--- src/rtl/program_loader.sv ---
// Program loader: packs a valid/ready byte stream big-endian into 32-bit words and
// writes them to program memory while holding the CPU in reset. Optional: CHECKSUM_EN.
module program_loader #(
  parameter int MEMORY_DEPTH = 32,
  parameter int DATA_WIDTH   = 32,
  parameter int COUNT_WIDTH  = 6
) (
  input  logic                   clk,
  input  logic                   reset,
  input  logic                   Start,
  input  logic [COUNT_WIDTH-1:0] Word_Count,
  input  logic [7:0]             Byte_In,
  input  logic                   Byte_Valid,
  output logic                   Byte_Ready,
  output logic                   Write_Enable,
  output logic [DATA_WIDTH-1:0]  Write_Address,
  output logic [DATA_WIDTH-1:0]  Write_Data,
  output logic                   Busy,
  output logic                   Done,
  output logic                   Cpu_Hold,
  output logic                   Error,
  output logic [2:0]             dbg_state
);

  typedef enum logic [2:0] {
    IDLE    = 3'd0,
    COLLECT = 3'd1,
    WRITE   = 3'd2,
    CHECK   = 3'd3,
    DONE    = 3'd4
  } state_t;

  localparam logic [COUNT_WIDTH-1:0] depth_c = COUNT_WIDTH'(MEMORY_DEPTH);

  // Handshake: a byte moves only when Byte_Valid && Byte_Ready at a rising edge;
  // Byte_Ready is a function of state alone, never of Byte_Valid.

  state_t                 state, state_n;
  logic [1:0]             byte_cnt;
  logic [COUNT_WIDTH-1:0] word_idx;
  logic [COUNT_WIDTH-1:0] words_total;
  logic [23:0]            shift;
  logic                   accept;
  logic                   last_word;

  assign accept    = Byte_Valid && Byte_Ready;
  assign last_word = (word_idx == (words_total - COUNT_WIDTH'(1)));

  assign Byte_Ready   = (state == COLLECT) || (state == CHECK);
  assign Write_Enable = (state == WRITE);
  assign Busy         = (state == COLLECT) || (state == WRITE) || (state == CHECK);
  assign Done         = (state == DONE);
  assign Cpu_Hold     = (state != DONE);
  assign dbg_state    = state;

  always_comb begin
    state_n = state;
    case (state)
      IDLE, DONE: begin
        if (Start) state_n = (Word_Count == '0) ? DONE : COLLECT;
      end
      COLLECT: begin
        if (accept && (byte_cnt == 2'd3)) state_n = WRITE;
      end
      WRITE: begin
`ifdef CHECKSUM_EN
        state_n = last_word ? CHECK : COLLECT;
`else
        state_n = last_word ? DONE : COLLECT;
`endif
      end
      CHECK: begin
        if (accept) state_n = DONE;
      end
      default: state_n = IDLE;
    endcase
  end

`ifdef CHECKSUM_EN
  logic [7:0] csum;
  logic       error;
  assign Error = error;
`else
  assign Error = 1'b0;
`endif

  always_ff @(posedge clk) begin
    if (!reset) begin
      state         <= IDLE;
      byte_cnt      <= '0;
      word_idx      <= '0;
      words_total   <= '0;
      shift         <= '0;
      Write_Address <= '0;
      Write_Data    <= '0;
`ifdef CHECKSUM_EN
      csum          <= '0;
      error         <= 1'b0;
`endif
    end else begin
      state <= state_n;
      case (state)
        IDLE, DONE: begin
          if (Start) begin
            byte_cnt    <= '0;
            word_idx    <= '0;
            words_total <= (Word_Count > depth_c) ? depth_c : Word_Count;
`ifdef CHECKSUM_EN
            csum        <= '0;
            error       <= 1'b0;
`endif
          end
        end
        COLLECT: begin
          if (accept) begin
            shift    <= {shift[15:0], Byte_In};
            byte_cnt <= byte_cnt + 2'd1;
`ifdef CHECKSUM_EN
            csum     <= csum ^ Byte_In;
`endif
            // Capture the full word now so address/data are stable through WRITE and hold afterwards.
            if (byte_cnt == 2'd3) begin
              Write_Data    <= DATA_WIDTH'({shift, Byte_In});
              Write_Address <= DATA_WIDTH'({word_idx, 2'b00});
            end
          end
        end
        WRITE: begin
          word_idx <= word_idx + COUNT_WIDTH'(1);
        end
        CHECK: begin
`ifdef CHECKSUM_EN
          if (accept && (Byte_In != csum)) error <= 1'b1;
`endif
        end
        default: ;
      endcase
    end
  end

endmodule

--- config.mk ---
export PLATFORM = asap7
export DESIGN_NAME = program_loader
export DESIGN_NICKNAME = d
export VERILOG_FILES = /design/src/rtl/program_loader.sv
export SDC_FILE = /design/constraint.sdc
export NUM_CORES = 1
export LEC_CHECK = 0
export ABC_AREA = 0
export BUFFER_PORTS_ARGS = -buffer_cell BUFx2_ASAP7_75t_R
export CAP_MARGIN = 20
export CORE_ASPECT_RATIO = 0.8
export CORE_UTILIZATION = 29
export CORNER = TC
export CTS_CLUSTER_DIAMETER = 40
export CTS_CLUSTER_SIZE = 30
export DETAILED_ROUTE_END_ITERATION = 10
export HOLD_SLACK_MARGIN = 6.0
export PLACE_DENSITY_LB_ADDON = 0.3
export SLEW_MARGIN = 10
export SYNTH_ARGS = -nofsm -noshare
export SYNTH_HDL_FRONTEND = slang
export SYNTH_SLANG_ARGS = --single-unit
--- constraint.sdc ---
# times in ps, capacitances in fF
create_clock -name clk -period 350 [get_ports clk]
set_input_delay 70 -clock clk [delete_from_list [all_inputs] [get_ports clk]]
set_output_delay 70 -clock clk [all_outputs]
set_load 1 [all_outputs]
# Yosys cells after proc, flatten, opt, wreduce, memory -nomap -nowiden
# Index checks and enable logic that the tools add are counted.
[totals] regBits=79 inputBits=18 out_inout_bits=73
[classes] add_sub_neg=3 order_cmp=1 n_eq_ne=11 muxes=12 reduce_logical=16
[op_table] cell="$mux 3" n=5
[op_table] cell="$mux 6" n=2
[op_table] cell="$pmux 3 s4" n=1
[op_table] cell="$pmux 6 s2" n=1
[op_table] cell="$reduce_and 3->1" n=3
[op_table] cell="$add 6x1->6 const B" n=1
[op_table] cell="$eq 3x2->1 const B" n=2
[op_table] cell="$eq 6x6->1" n=1
[op_table] cell="$gt 6x6->1 const B" n=1
[op_table] cell="$logic_not 6->1" n=1
[op_table] cell="$ne 2x2->1 const B" n=3
[op_table] cell="$reduce_and 2->1" n=3
[op_table] cell="$sub 6x1->6 const B" n=1
[op_table] cell="$mux 2" n=2
[op_table] cell="$pmux 2 s2" n=1
[op_table] cell="$reduce_bool 2->1" n=2
[op_table] cell="$eq 3x1->1 const B" n=1
[op_table] cell="$eq 3x3->1 const B" n=1
[op_table] cell="$logic_not 3->1" n=1
[op_table] cell="$logic_or 1x1->1" n=3
[op_table] cell="$ne 3x3->1 const B" n=1
[op_table] cell="$add 2x1->2 const B" n=1
[op_table] cell="$eq 2x2->1 const B" n=1
[op_table] cell="$logic_and 1x1->1" n=2
[op_table] cell="2 further kinds" n=2

# Logic depth before layout (Yosys ltp)
# Gate-level depths: netlist of the first run.
[depth] depth_word=6 depth_mapped=8 depth_no_buf=5

# Worst setup path after synthesis of the first run
# OpenSTA, ideal clock, no wires.
[synth_timing] path_type="register -> register" from="reg state[1] (netlist: dbg_state[1])" to="reg Write_Data[21]" arrival_time_ps=253.8 required_ps=329.9 path_slack_ps=76.1 path_stages_with_launch=8 n_path_buf=2 period_less_slack_ps=273.9 cell_sequence="DFFHQNx1 INVx2 OR4x1 OR2x2 BUFx6f BUFx3 NAND2x1 OA211x2"
[synth_between] elab_chain_cells=4 word_cells_on_any_way=5
[synth_lines] element="start, declared" line_no="38" rtl="state_t state, state_n;"
[synth_lines] element="start signal, assigned" line_no="101" rtl="state <= state_n;"
[synth_lines] element="$eq 3x1->1 / $eq 3x2->1 (equally long branches)" line_no="49, 102"
[synth_lines] element="$logic_or 1x1->1" line_no="49" rtl="assign Byte_Ready = (state == COLLECT) || (state == CHECK);"
[synth_lines] element="$logic_and 1x1->1" line_no="46" rtl="assign accept = Byte_Valid && Byte_Ready;"
[synth_lines] element="$reduce_and 3->1 (no line) (*)"
[synth_lines] element="end signal, assigned" line_no="123" rtl="Write_Data <= DATA_WIDTH'({shift, Byte_In});"
[synth_lines] element="end, declared" line_no="17" rtl="output logic [DATA_WIDTH-1:0] Write_Data,"
# Mark *: on every way between the ends. The rest lies on a longest branch, timed or not.
# A chain may end at the register's enable or synchronous reset.

# Final worst setup path of the first run
[layout_timing] from="reg state[1] (netlist: dbg_state[1])" to="out Write_Enable"
[layout_between] elab_chain_cells=1
[layout_lines] element="$eq 3x2->1" line_no="50" rtl="assign Write_Enable = (state == WRITE);"
[layout_lines] element="end, declared" line_no="15" rtl="output logic Write_Enable,"
# Every way passes these cells.

==> results of run 1 <==
[report_power, final]
group,switching (mW),total [mW],internal (mW)
Clock,0.0963,0.177,0.0807
Combinational,0.0295,0.0556,0.0261
Sequential,0.00723,0.285,0.278
Total,0.133,0.517,0.384
[state kept, by name, indices dropped and copies added, names as in the netlist]
| register | flops |
|---|---|
| words_total | 6 |
| Write_Address | 6 |
| word_idx | 6 |
| byte_cnt | 2 |
| dbg_state | 3 |
| shift | 24 |
| Write_Data | 32 |
[cells by family after synthesis]
family                 after synthesis
other                                1
XOR/XNOR                             6
AO/OA/AOI/OAI                       93
AND/OR/NAND/NOR                    117
flip-flops                          79
buffers and inverters              132
[area by class of cell]
cell class	instances	area [um2]
fillers	889	120
flip-flops and latches	79	23.0
multi-input cells	216	22.1
repair buffers	68	5.26
inverters	79	3.50
well taps	88	2.57
clock buffers	13	1.47
tie cells	27	1.18
clock inverters	3	0.292
[layer usage]
layer  wire length [um]  vias up  GRT usage [%]
M2                  489     1810           13.2
M4                   65       62           1.74
M7                    0        -              0
M6                    0        0              0
M1                    -     1434              -
M5                   55        0           2.43
M3                  366      159           7.54
[critical path, stage by stage, from the launching register on]
cell	delay, ps
DFFHQNx1	74
INVx2	25
AND3x1	52
BUFx2	32
[placed cells by master (no fill, tap or decap), types with 3 or more instances in the layout]
cell / netlist / routed
BUFx6f: 2 / 4
DFFHQNx1: 79 / 79
AO21x1: 4 / 4
BUFx2: 44 / 65
BUFx4: 0 / 9
AND3x1: 11 / 11
AND2x2: 8 / 8
XNOR2x2: 4 / 4
OR3x1: 5 / 5
TIELOx1: 1 / 27
NOR2x1: 8 / 8
OA21x2: 14 / 14
INVx1: 77 / 77
AND4x1: 3 / 3
OAI21x1: 4 / 4
OR4x1: 6 / 6
OA211x2: 66 / 66
AO32x1: 3 / 3
OR2x2: 3 / 3
NAND2x1: 69 / 69
[how the worst max path moves through the flow]
stage | start | to | slack, ps | depth (start not counted)
final | dbg_state[1] | Write_Enable | 31 | 3
after global routing | dbg_state[1] | Write_Enable | 20 | 3
after CTS | dbg_state[1] | Write_Enable | 29 | 3
after detailed placement | dbg_state[2] | Write_Data[8] | 57 | 6
after global placement | dbg_state[2] | Write_Data[2] | 58 | 6
after floorplan | dbg_state[1] | Write_Data[21] | 76 | 7
[metrics by stage]
stage / setup slack (ps) / hold slack, ps / instance area (um2) / total power, mW / cells
4_1_cts: 28.6 / 33.2 / 59.5 / 0.521 / 573
6_report: 31.4 / 35.2 / 59.5 / 0.517 / 573
2_1_floorplan: 76.1 / 68.4 / 54.2 / 0.347 / 454
3_3_place_gp: 58.5 / 69.8 / 57.7 / 0.351 / 557
3_5_place_dp: 56.9 / 70.5 / 57.7 / 0.352 / 557
5_1_grt: 20.3 / 30.5 / 59.5 / 0.533 / 573
==> impl_metrics.yaml, run 1 <==
worst_setup_path:
  worstRegToRegCells: 6
  end_kind: "output pin"
  r2r_slack_ps: 48
  arrival_ps: 249
  r2r_start: "dbg_state[2]"
  path_max_fanout: 8
  rr_endpoint: "Write_Data[8]"
  crit_required_ps: 280
  worstSetupPathType: "register to output pin"
  start_kind: "register"
hold_path:
  min-delay-start: "Byte_In[6]"
  hold_class: "input port to register"
  holdPathStages: 2
  worstHoldEndpoint: "Write_Data[6]"
timing:
  fin_crit_sh_pct: 91.0
  slew_violations: 0
  clock_skew_ps: 4.23
  fin_setup_tns_ps: 0
  fin_crit_ps: 319
  slew-limit-headroom_pct: 58.1
  setup_viol: 0
  finalHoldViolCount: 0
  fmax_mhz: 3140
  rsz0062_at_grt: "false"
  tightestPinTransition_ps: 134
synthesis:
  yosysMostFrequentCell: "DFFHQNx1"
  netlist_top_cells_count: "DFFHQNx1 (79), INVx1 (77), NAND2x1 (69), OA211x2 (66), BUFx2 (44)"
  yosysTopAreaCell: "DFFHQNx1"
  synth.top_cells.by_area: "DFFHQNx1 (43%), OA211x2 (14%), NAND2x1 (11%)"
  synth_comb_area_leader: "simple AND/OR/NAND/NOR gates"
  synth_area_per_cell_um2: 0.124
  ys_ff_latch: 79
  synth.cell_area_um2: 53.1
  yosysWarnings: 1
  post_synth_fa_ha_maj_area_fraction_pct: 0
  ys.flop_type: "DFFHQNx1"
  ys_async_sr_fraction_pct: 0
  ys_types: 28
  synthCells: 428
  ys_seq_area_share_pct: 43.4
  synth_top_area_share_pct: 43.4
  synth-compound-area-share_pct: 19.8
  yosys.area_share.xor_xnor_pct: 1.81
  synth_simple_gate_area_share_pct: 20.1
detailed_routing:
  drc: 0
  routed_wl_um: 977
  vias: 3465
  drt_iter0_markers: 140
  final_antenna_net_count: 0
  routed_via_density: 6.05
  drtPass1Iterations: 4
  routedWlPerCell_um: 1.71
floorplan:
  fp.dieH_um: 14.1
  io-pin-count: 91
  start_util_pct: 29.7
  rows: 44
  fp.dieArea_um2: 242
  dieWidth_um: 17.1
  core_um2: 179
global_route:
  grt_usage_pct: 5.03
  first_global_vias: 3285
  grt_max_degree: 51
  grt_pass1_wl_mm: 1.58
  grt-ovfl-total: 0
cts:
  cts_resized: 0
  cts-root-buf: "BUFx4"
  clockBufferDepth: 2
  clk_latency_ps: 64
  cts_made_buffers: 9
  hold_buffers: 0
  cts_sinks: 79
  cts_htree_levels: 3
  clk_pin_slew_ps: 27
  cts_tree: "built"
  postCtsSetupBuffers: 0
place:
  hpwl_um: 696
  io_buffers: 63
  place_congestion: 0.551
status:
  outcome: "finished, final reports clean"
layout:
  final_nets: 498
  antenna_cells: 0
  layout-drive-gt1-share_pct: 37.7
  fin_util_pct: 33.2
  syn_to_final_growth_pct: 12.0
pwr:
  p_leak_nw: 56.0
  p_per_area_mw_per_mm2: 8700
  ir_worst_vdd_mv: 2.02
run:
  maxCapViolCount: 0
(Power assumes the default switching activity.)
==> inputs of run 2 (changes only) <==
==> constraint.sdc (replaced) <==
# times in ps, capacitances in fF
create_clock -name clk -period 350 [get_ports clk]
set_input_delay 17.5 -clock clk [delete_from_list [all_inputs] [get_ports clk]]
set_output_delay 17.5 -clock clk [all_outputs]
set_load 1 [all_outputs]
==> run 2 against run 1 <==
Clock skew fell by 0.19 ps. Non-clock buffer count rose by 29. Die area is the same. Global-route usage decreased by 0.075 points. Critical path type is now register to register. Highest routed layer unchanged.
==> impl_metrics.yaml, run 2 (synthesis gave the netlist of run 1 again) <==
timing:
  fin_crit_ps: 320
  fmax_mhz: 3130
  hold_ws_ps: 14.4
  fin_crit_sh_pct: 91.4
  slew_violations: 0
  setup_ws_ps: 30.0
  clock_skew_ps: 4.04
  finalHoldViolCount: 0
  fin_setup_tns_ps: 0
  setup_viol: 0
  rsz0062_at_grt: "false"
  tightestPinTransition_ps: 161
  slew-limit-headroom_pct: 49.7
pwr:
  ir_worst_vdd_mv: 2.20
  pwr-share-seq_pct: 50.9
  p_leak_nw: 58.4
  pwr-share-clk_pct: 38.2
  combinationalPowerShare_pct: 10.9
  switchingPower_mw: 0.139
  total_power_mw: 0.559
  p_int_mw: 0.420
  switching_share_pct: 24.8
  p_per_area_mw_per_mm2: 9020
worst_setup_path:
  slowest_delay_ps: 84
  path_max_fanout: 77
  start_kind: "register"
  worstSetupPathType: "register to register"
  end_kind: "register"
  critPathSlowestCell: "DFFHQNx1"
  crit_required_ps: 401
  cp_cell_sequence: "INVx3, OR4x1, OR2x2, BUFx6f, NAND2x1, OA211x2"
  arrival_ps: 371
cts:
  clockBufferDepth: 2
  clk_pin_slew_ps: 26
  postCtsSetupBuffers: 0
  cts-root-buf: "BUFx4"
  cts_tree: "built"
  cts_sinks: 79
  clk_latency_ps: 64
  cts_made_buffers: 9
  cts_htree_levels: 3
run:
  maxCapViolCount: 0
detailed_routing:
  routed_via_density: 5.92
  drt_iter0_markers: 198
  vias: 3561
  top_layer: "M5"
  wl_m2_um: 480
  wl_m4_um: 62
  m3_length_um: 389
  final_antenna_net_count: 0
  drtPass1Iterations: 3
  drc: 0
  routedWlPerCell_um: 1.64
  routed_wl_um: 985
hold_path:
  hold_class: "input port to register"
global_route:
  first_global_vias: 3325
  grt_pass1_wl_mm: 1.55
  grt_max_degree: 78
  grt_usage_pct: 4.95
  grt-ovfl-total: 0
floorplan:
  io-pin-count: 91
  start_util_pct: 29.7
  fp.dieArea_um2: 242
  core_um2: 179
  dieWidth_um: 17.1
  rows: 44
  fp.dieH_um: 14.1
layout:
  regMostFlops: "Write_Data"
  final_common_cell: "BUFx2"
  antenna_cells: 0
  multi_input_area_um2: 22.1
  top_regs: "Write_Data x32, shift x24"
  regArea_um2: 23.0
  syn_to_final_growth_pct: 16.7
  n_fill_cell: 887
  largest_reg_flops: 32
  layout-drive-gt1-share_pct: 41.2
  final_cell_mix: "BUFx2 (95), DFFHQNx1 (79), INVx1 (77)"
  final_nets: 527
place:
  hpwl_um: 673
  io_buffers: 63
  place_congestion: 0.536
  dp_slack_ps: 51.9
status:
  outcome: "finished, final reports clean"
run 2: cell types whose count changed in the layout (fill, tap and decap cells not counted):
cell / change
BUFx10: -2
BUFx2: +30
BUFx6f: -1
INVx6: -1
INVx5: +2
BUFx24: +2
BUFx3: -1
run 2: layout make-up:
class,instances,area share (%)
clock inverters,4,0.612
well taps,88,4.14
repair buffers,97,11.8
clock buffers,12,3.01
multi-input cells,216,35.7
inverters,79,5.65
tie cells,27,1.91
flip-flops and latches,79,37.2
run 2: path summary, 6_finish.rpt:
| kind | start | end | slack (ps) | cells after the start |
|---|---|---|---|---|
| worst max register to register | dbg_state[2] | Write_Data[20] | 30 | 6 |
| worst min register to register | word_idx[4] | word_idx[4] | 71 | 2 |
| worst min-delay path | reset | dbg_state[1] | 14 | 3 |
| worst max-delay path | dbg_state[2] | Write_Data[20] | 30 | 6 |
run 2: through the flow:
step,cells,cell area (um2),util (%)
2_1_floorplan,454,54.2,-
3_3_place_gp,555,57.5,32.1
3_5_place_dp,555,57.5,32.1
4_1_cts,600,61.8,34.5
5_1_grt,602,62.0,34.6
6_report,602,62.0,34.6
run 2: power groups by stage:
stage	registers, mW	logic, mW	clock network [mW]
6_report	0.285	0.0611	0.213
4_1_cts	0.285	0.0605	0.217
2_1_floorplan	0.295	0.0517	0
3_3_place_gp	0.296	0.0543	0
5_1_grt	0.285	0.0645	0.225
3_5_place_dp	0.296	0.0549	0
run 2: worst max-delay path: cells and delay by family, from the launching register on:
kind	cells	cell delay [ps]
buffers and inverters	2	54
AOI/OAI and AO/OA	1	31
and+or+nand+nor	3	100
DFF	1	84
run 2: layer usage:
metal | global-route usage (%) | vias to the layer above
M1 | - | 1492
M2 | 12.7 | 1866
M3 | 7.64 | 142
M4 | 1.93 | 61
M5 | 2.26 | 0
M6 | 0 | 0
M7 | 0 | -
run 2: what timing repair did:
item | CTS | global route
hold buffers | 29 | 2
resized for setup | 0 | 0
endpoints found under the hold margin | 23 | 2
==> inputs of run 3 (changes only) <==
Settings changed: CORE_MARGIN from default to 1.5, GPL_TIMING_DRIVEN from default to 0.
==> run 3 against run 2 <==
Combinational power rose by 15%. Fmax is 8.2% higher. Global-route usage up 0.22 points. Sequential share of layout area decreased by 1.9 points. Non-clock buffer count rose by 50. Clock skew grew 0.30 ps. Utilization rose by 1.9 points. Sequential cell count did not move. Worst setup slack better by 24 ps. Routed wire length increased by 16%. Critical path depth is 1 higher. Clock power fell by 21%. Highest routed layer unchanged.
==> impl_metrics.yaml, run 3 (synthesis gave the netlist of run 1 again) <==
status:
  outcome: "finished, final reports clean"
cts:
  cts_made_buffers: 9
  clk_latency_ps: 65
  cts_resized: 0
  cts_sinks: 79
  cts_htree_levels: 3
  clockBufferDepth: 2
  cts_tree: "built"
  clk_pin_slew_ps: 23
  cts-root-buf: "BUFx4"
layout:
  regMostFlops: "Write_Data"
  multi_input_area_um2: 22.1
  antenna_cells: 0
  layout-drive-gt1-share_pct: 46.5
  regArea_um2: 23.0
  largest_reg_flops: 32
  final_common_cell: "BUFx2"
  final_nets: 577
  design_area_um2: 65.3
  n_fill_cell: 927
  top_regs: "Write_Data x32, shift x24"
  syn_to_final_growth_pct: 23.0
  final_cell_mix: "BUFx2 (138), DFFHQNx1 (79), INVx1 (77)"
detailed_routing:
  final_antenna_net_count: 0
  routed_wl_mm: 1.14
  vias: 3771
  m3_length_um: 493
  drt_iter0_markers: 116
  routedWlPerCell_um: 1.75
  wl_m2_um: 508
  drtPass1Iterations: 3
  drc: 0
  wl_m4_um: 90
  routed_via_density: 5.78
floorplan:
  io-pin-count: 91
  fp.dieH_um: 15.1
  dieWidth_um: 18.1
  rows: 44
  start_util_pct: 29.7
  fp.dieArea_um2: 274
  core_um2: 179
worst_setup_path:
  worstSetupPathType: "register to register"
  cp-startpoint: "dbg_state[1]"
  arrival_ps: 348
  slowest_delay_ps: 75
  end_kind: "register"
  crit_required_ps: 403
  cp_cell_sequence: "INVx2, OR4x1, OR2x2, BUFx6f, BUFx3, NAND2x1, OA211x2"
  start_kind: "register"
  critPathTopFamily: "simple AND/OR/NAND/NOR gates"
  r2r_start: "dbg_state[1]"
  critPathSlowestCell: "DFFHQNx1"
  path_max_fanout: 10
  crit_buf_inv: 3
pwr:
  p_per_area_mw_per_mm2: 7990
  p_leak_nw: 64.7
  ir_worst_vdd_mv: 2.16
place:
  io_buffers: 63
  place_congestion: 0.533
  placed_cell_area_um2: 61.4
  hpwl_um: 855
timing:
  clock_skew_ps: 4.34
  slew-limit-headroom_pct: 82.3
  fin_crit_ps: 296
  slew_violations: 0
  finalHoldViolCount: 0
  rsz0062_at_grt: "false"
  setup_viol: 0
  fmax_mhz: 3380
  fin_crit_sh_pct: 84.5
  fin_setup_tns_ps: 0
  tightestPinTransition_ps: 56.6
run:
  maxCapViolCount: 0
global_route:
  grt-ovfl-total: 0
  grt_usage_pct: 5.17
  grt_max_degree: 14
  grt_pass1_wl_mm: 1.79
  first_global_vias: 3671
hold_path:
  min-delay-start: "reset"
  hold_class: "input port to register"
run 3: cell types whose count changed in the layout (fill, tap and decap cells not counted), sizes merged:
cell,before,now
BUF,109,159
run 3: power breakdown:
part | total (mW) | internal, mW | switching, mW
sequential | 0.284 | 0.278 | 0.00653
clock | 0.168 | 0.0737 | 0.0939
combinational | 0.0701 | 0.0358 | 0.0343
run 3: layout make-up:
type | instances | area share [%]
Clock buffer | 12 | 2.08
Inverter | 79 | 5.36
Timing Repair Buffer | 94 | 10.5
Multi-Input combinational cell | 216 | 33.9
Tap cell | 88 | 3.93
Tie cell | 27 | 1.81
Clock inverter | 4 | 0.491
Sequential cell | 79 | 35.3
Buffer | 53 | 6.69
run 3: worst min-delay path, delay by kind of cell:
family / cells / cell delay, ps
AO/OA/AOI/OAI: 3 / 50
buffers and inverters: 1 / 22
run 3: final timing paths:
| path | to | slack, ps | cells past startpoint |
|---|---|---|---|
| max | Write_Data[7] | 54 | 7 |
| min | dbg_state[0] | 11 | 4 |
| max reg2reg | Write_Data[7] | 54 | 7 |
| min reg2reg | word_idx[4] | 71 | 2 |
run 3: repair_timing:
action                                  in CTS  in global routing
hold buffers                                29                  2
setup buffers                                0                  0
endpoints found under the setup margin       0                  0
hold endpoints to repair                    23                  2
run 3: routing by layer:
metal | part of all wire, % | track usage (%)
M7 | 0 | 0
M6 | 0 | 0
M5 | 4.2 | 1.60
M4 | 7.9 | 2.42
M3 | 43 | 9.09
M2 | 45 | 12.3
run 3: per-stage QoR:
step	total power, mW	setup slack [ps]	std cells	util [%]	hold slack (ps)
2_1_floorplan	0.347	76.1	454	-	35.6
3_5_place_dp	0.359	53.1	605	34.3	55.2
6_report	0.522	54.3	652	36.5	11.0
3_3_place_gp	0.359	56.0	605	34.3	55.0
4_1_cts	0.525	54.5	650	36.4	6.25
5_1_grt	0.540	42.0	652	36.5	7.66
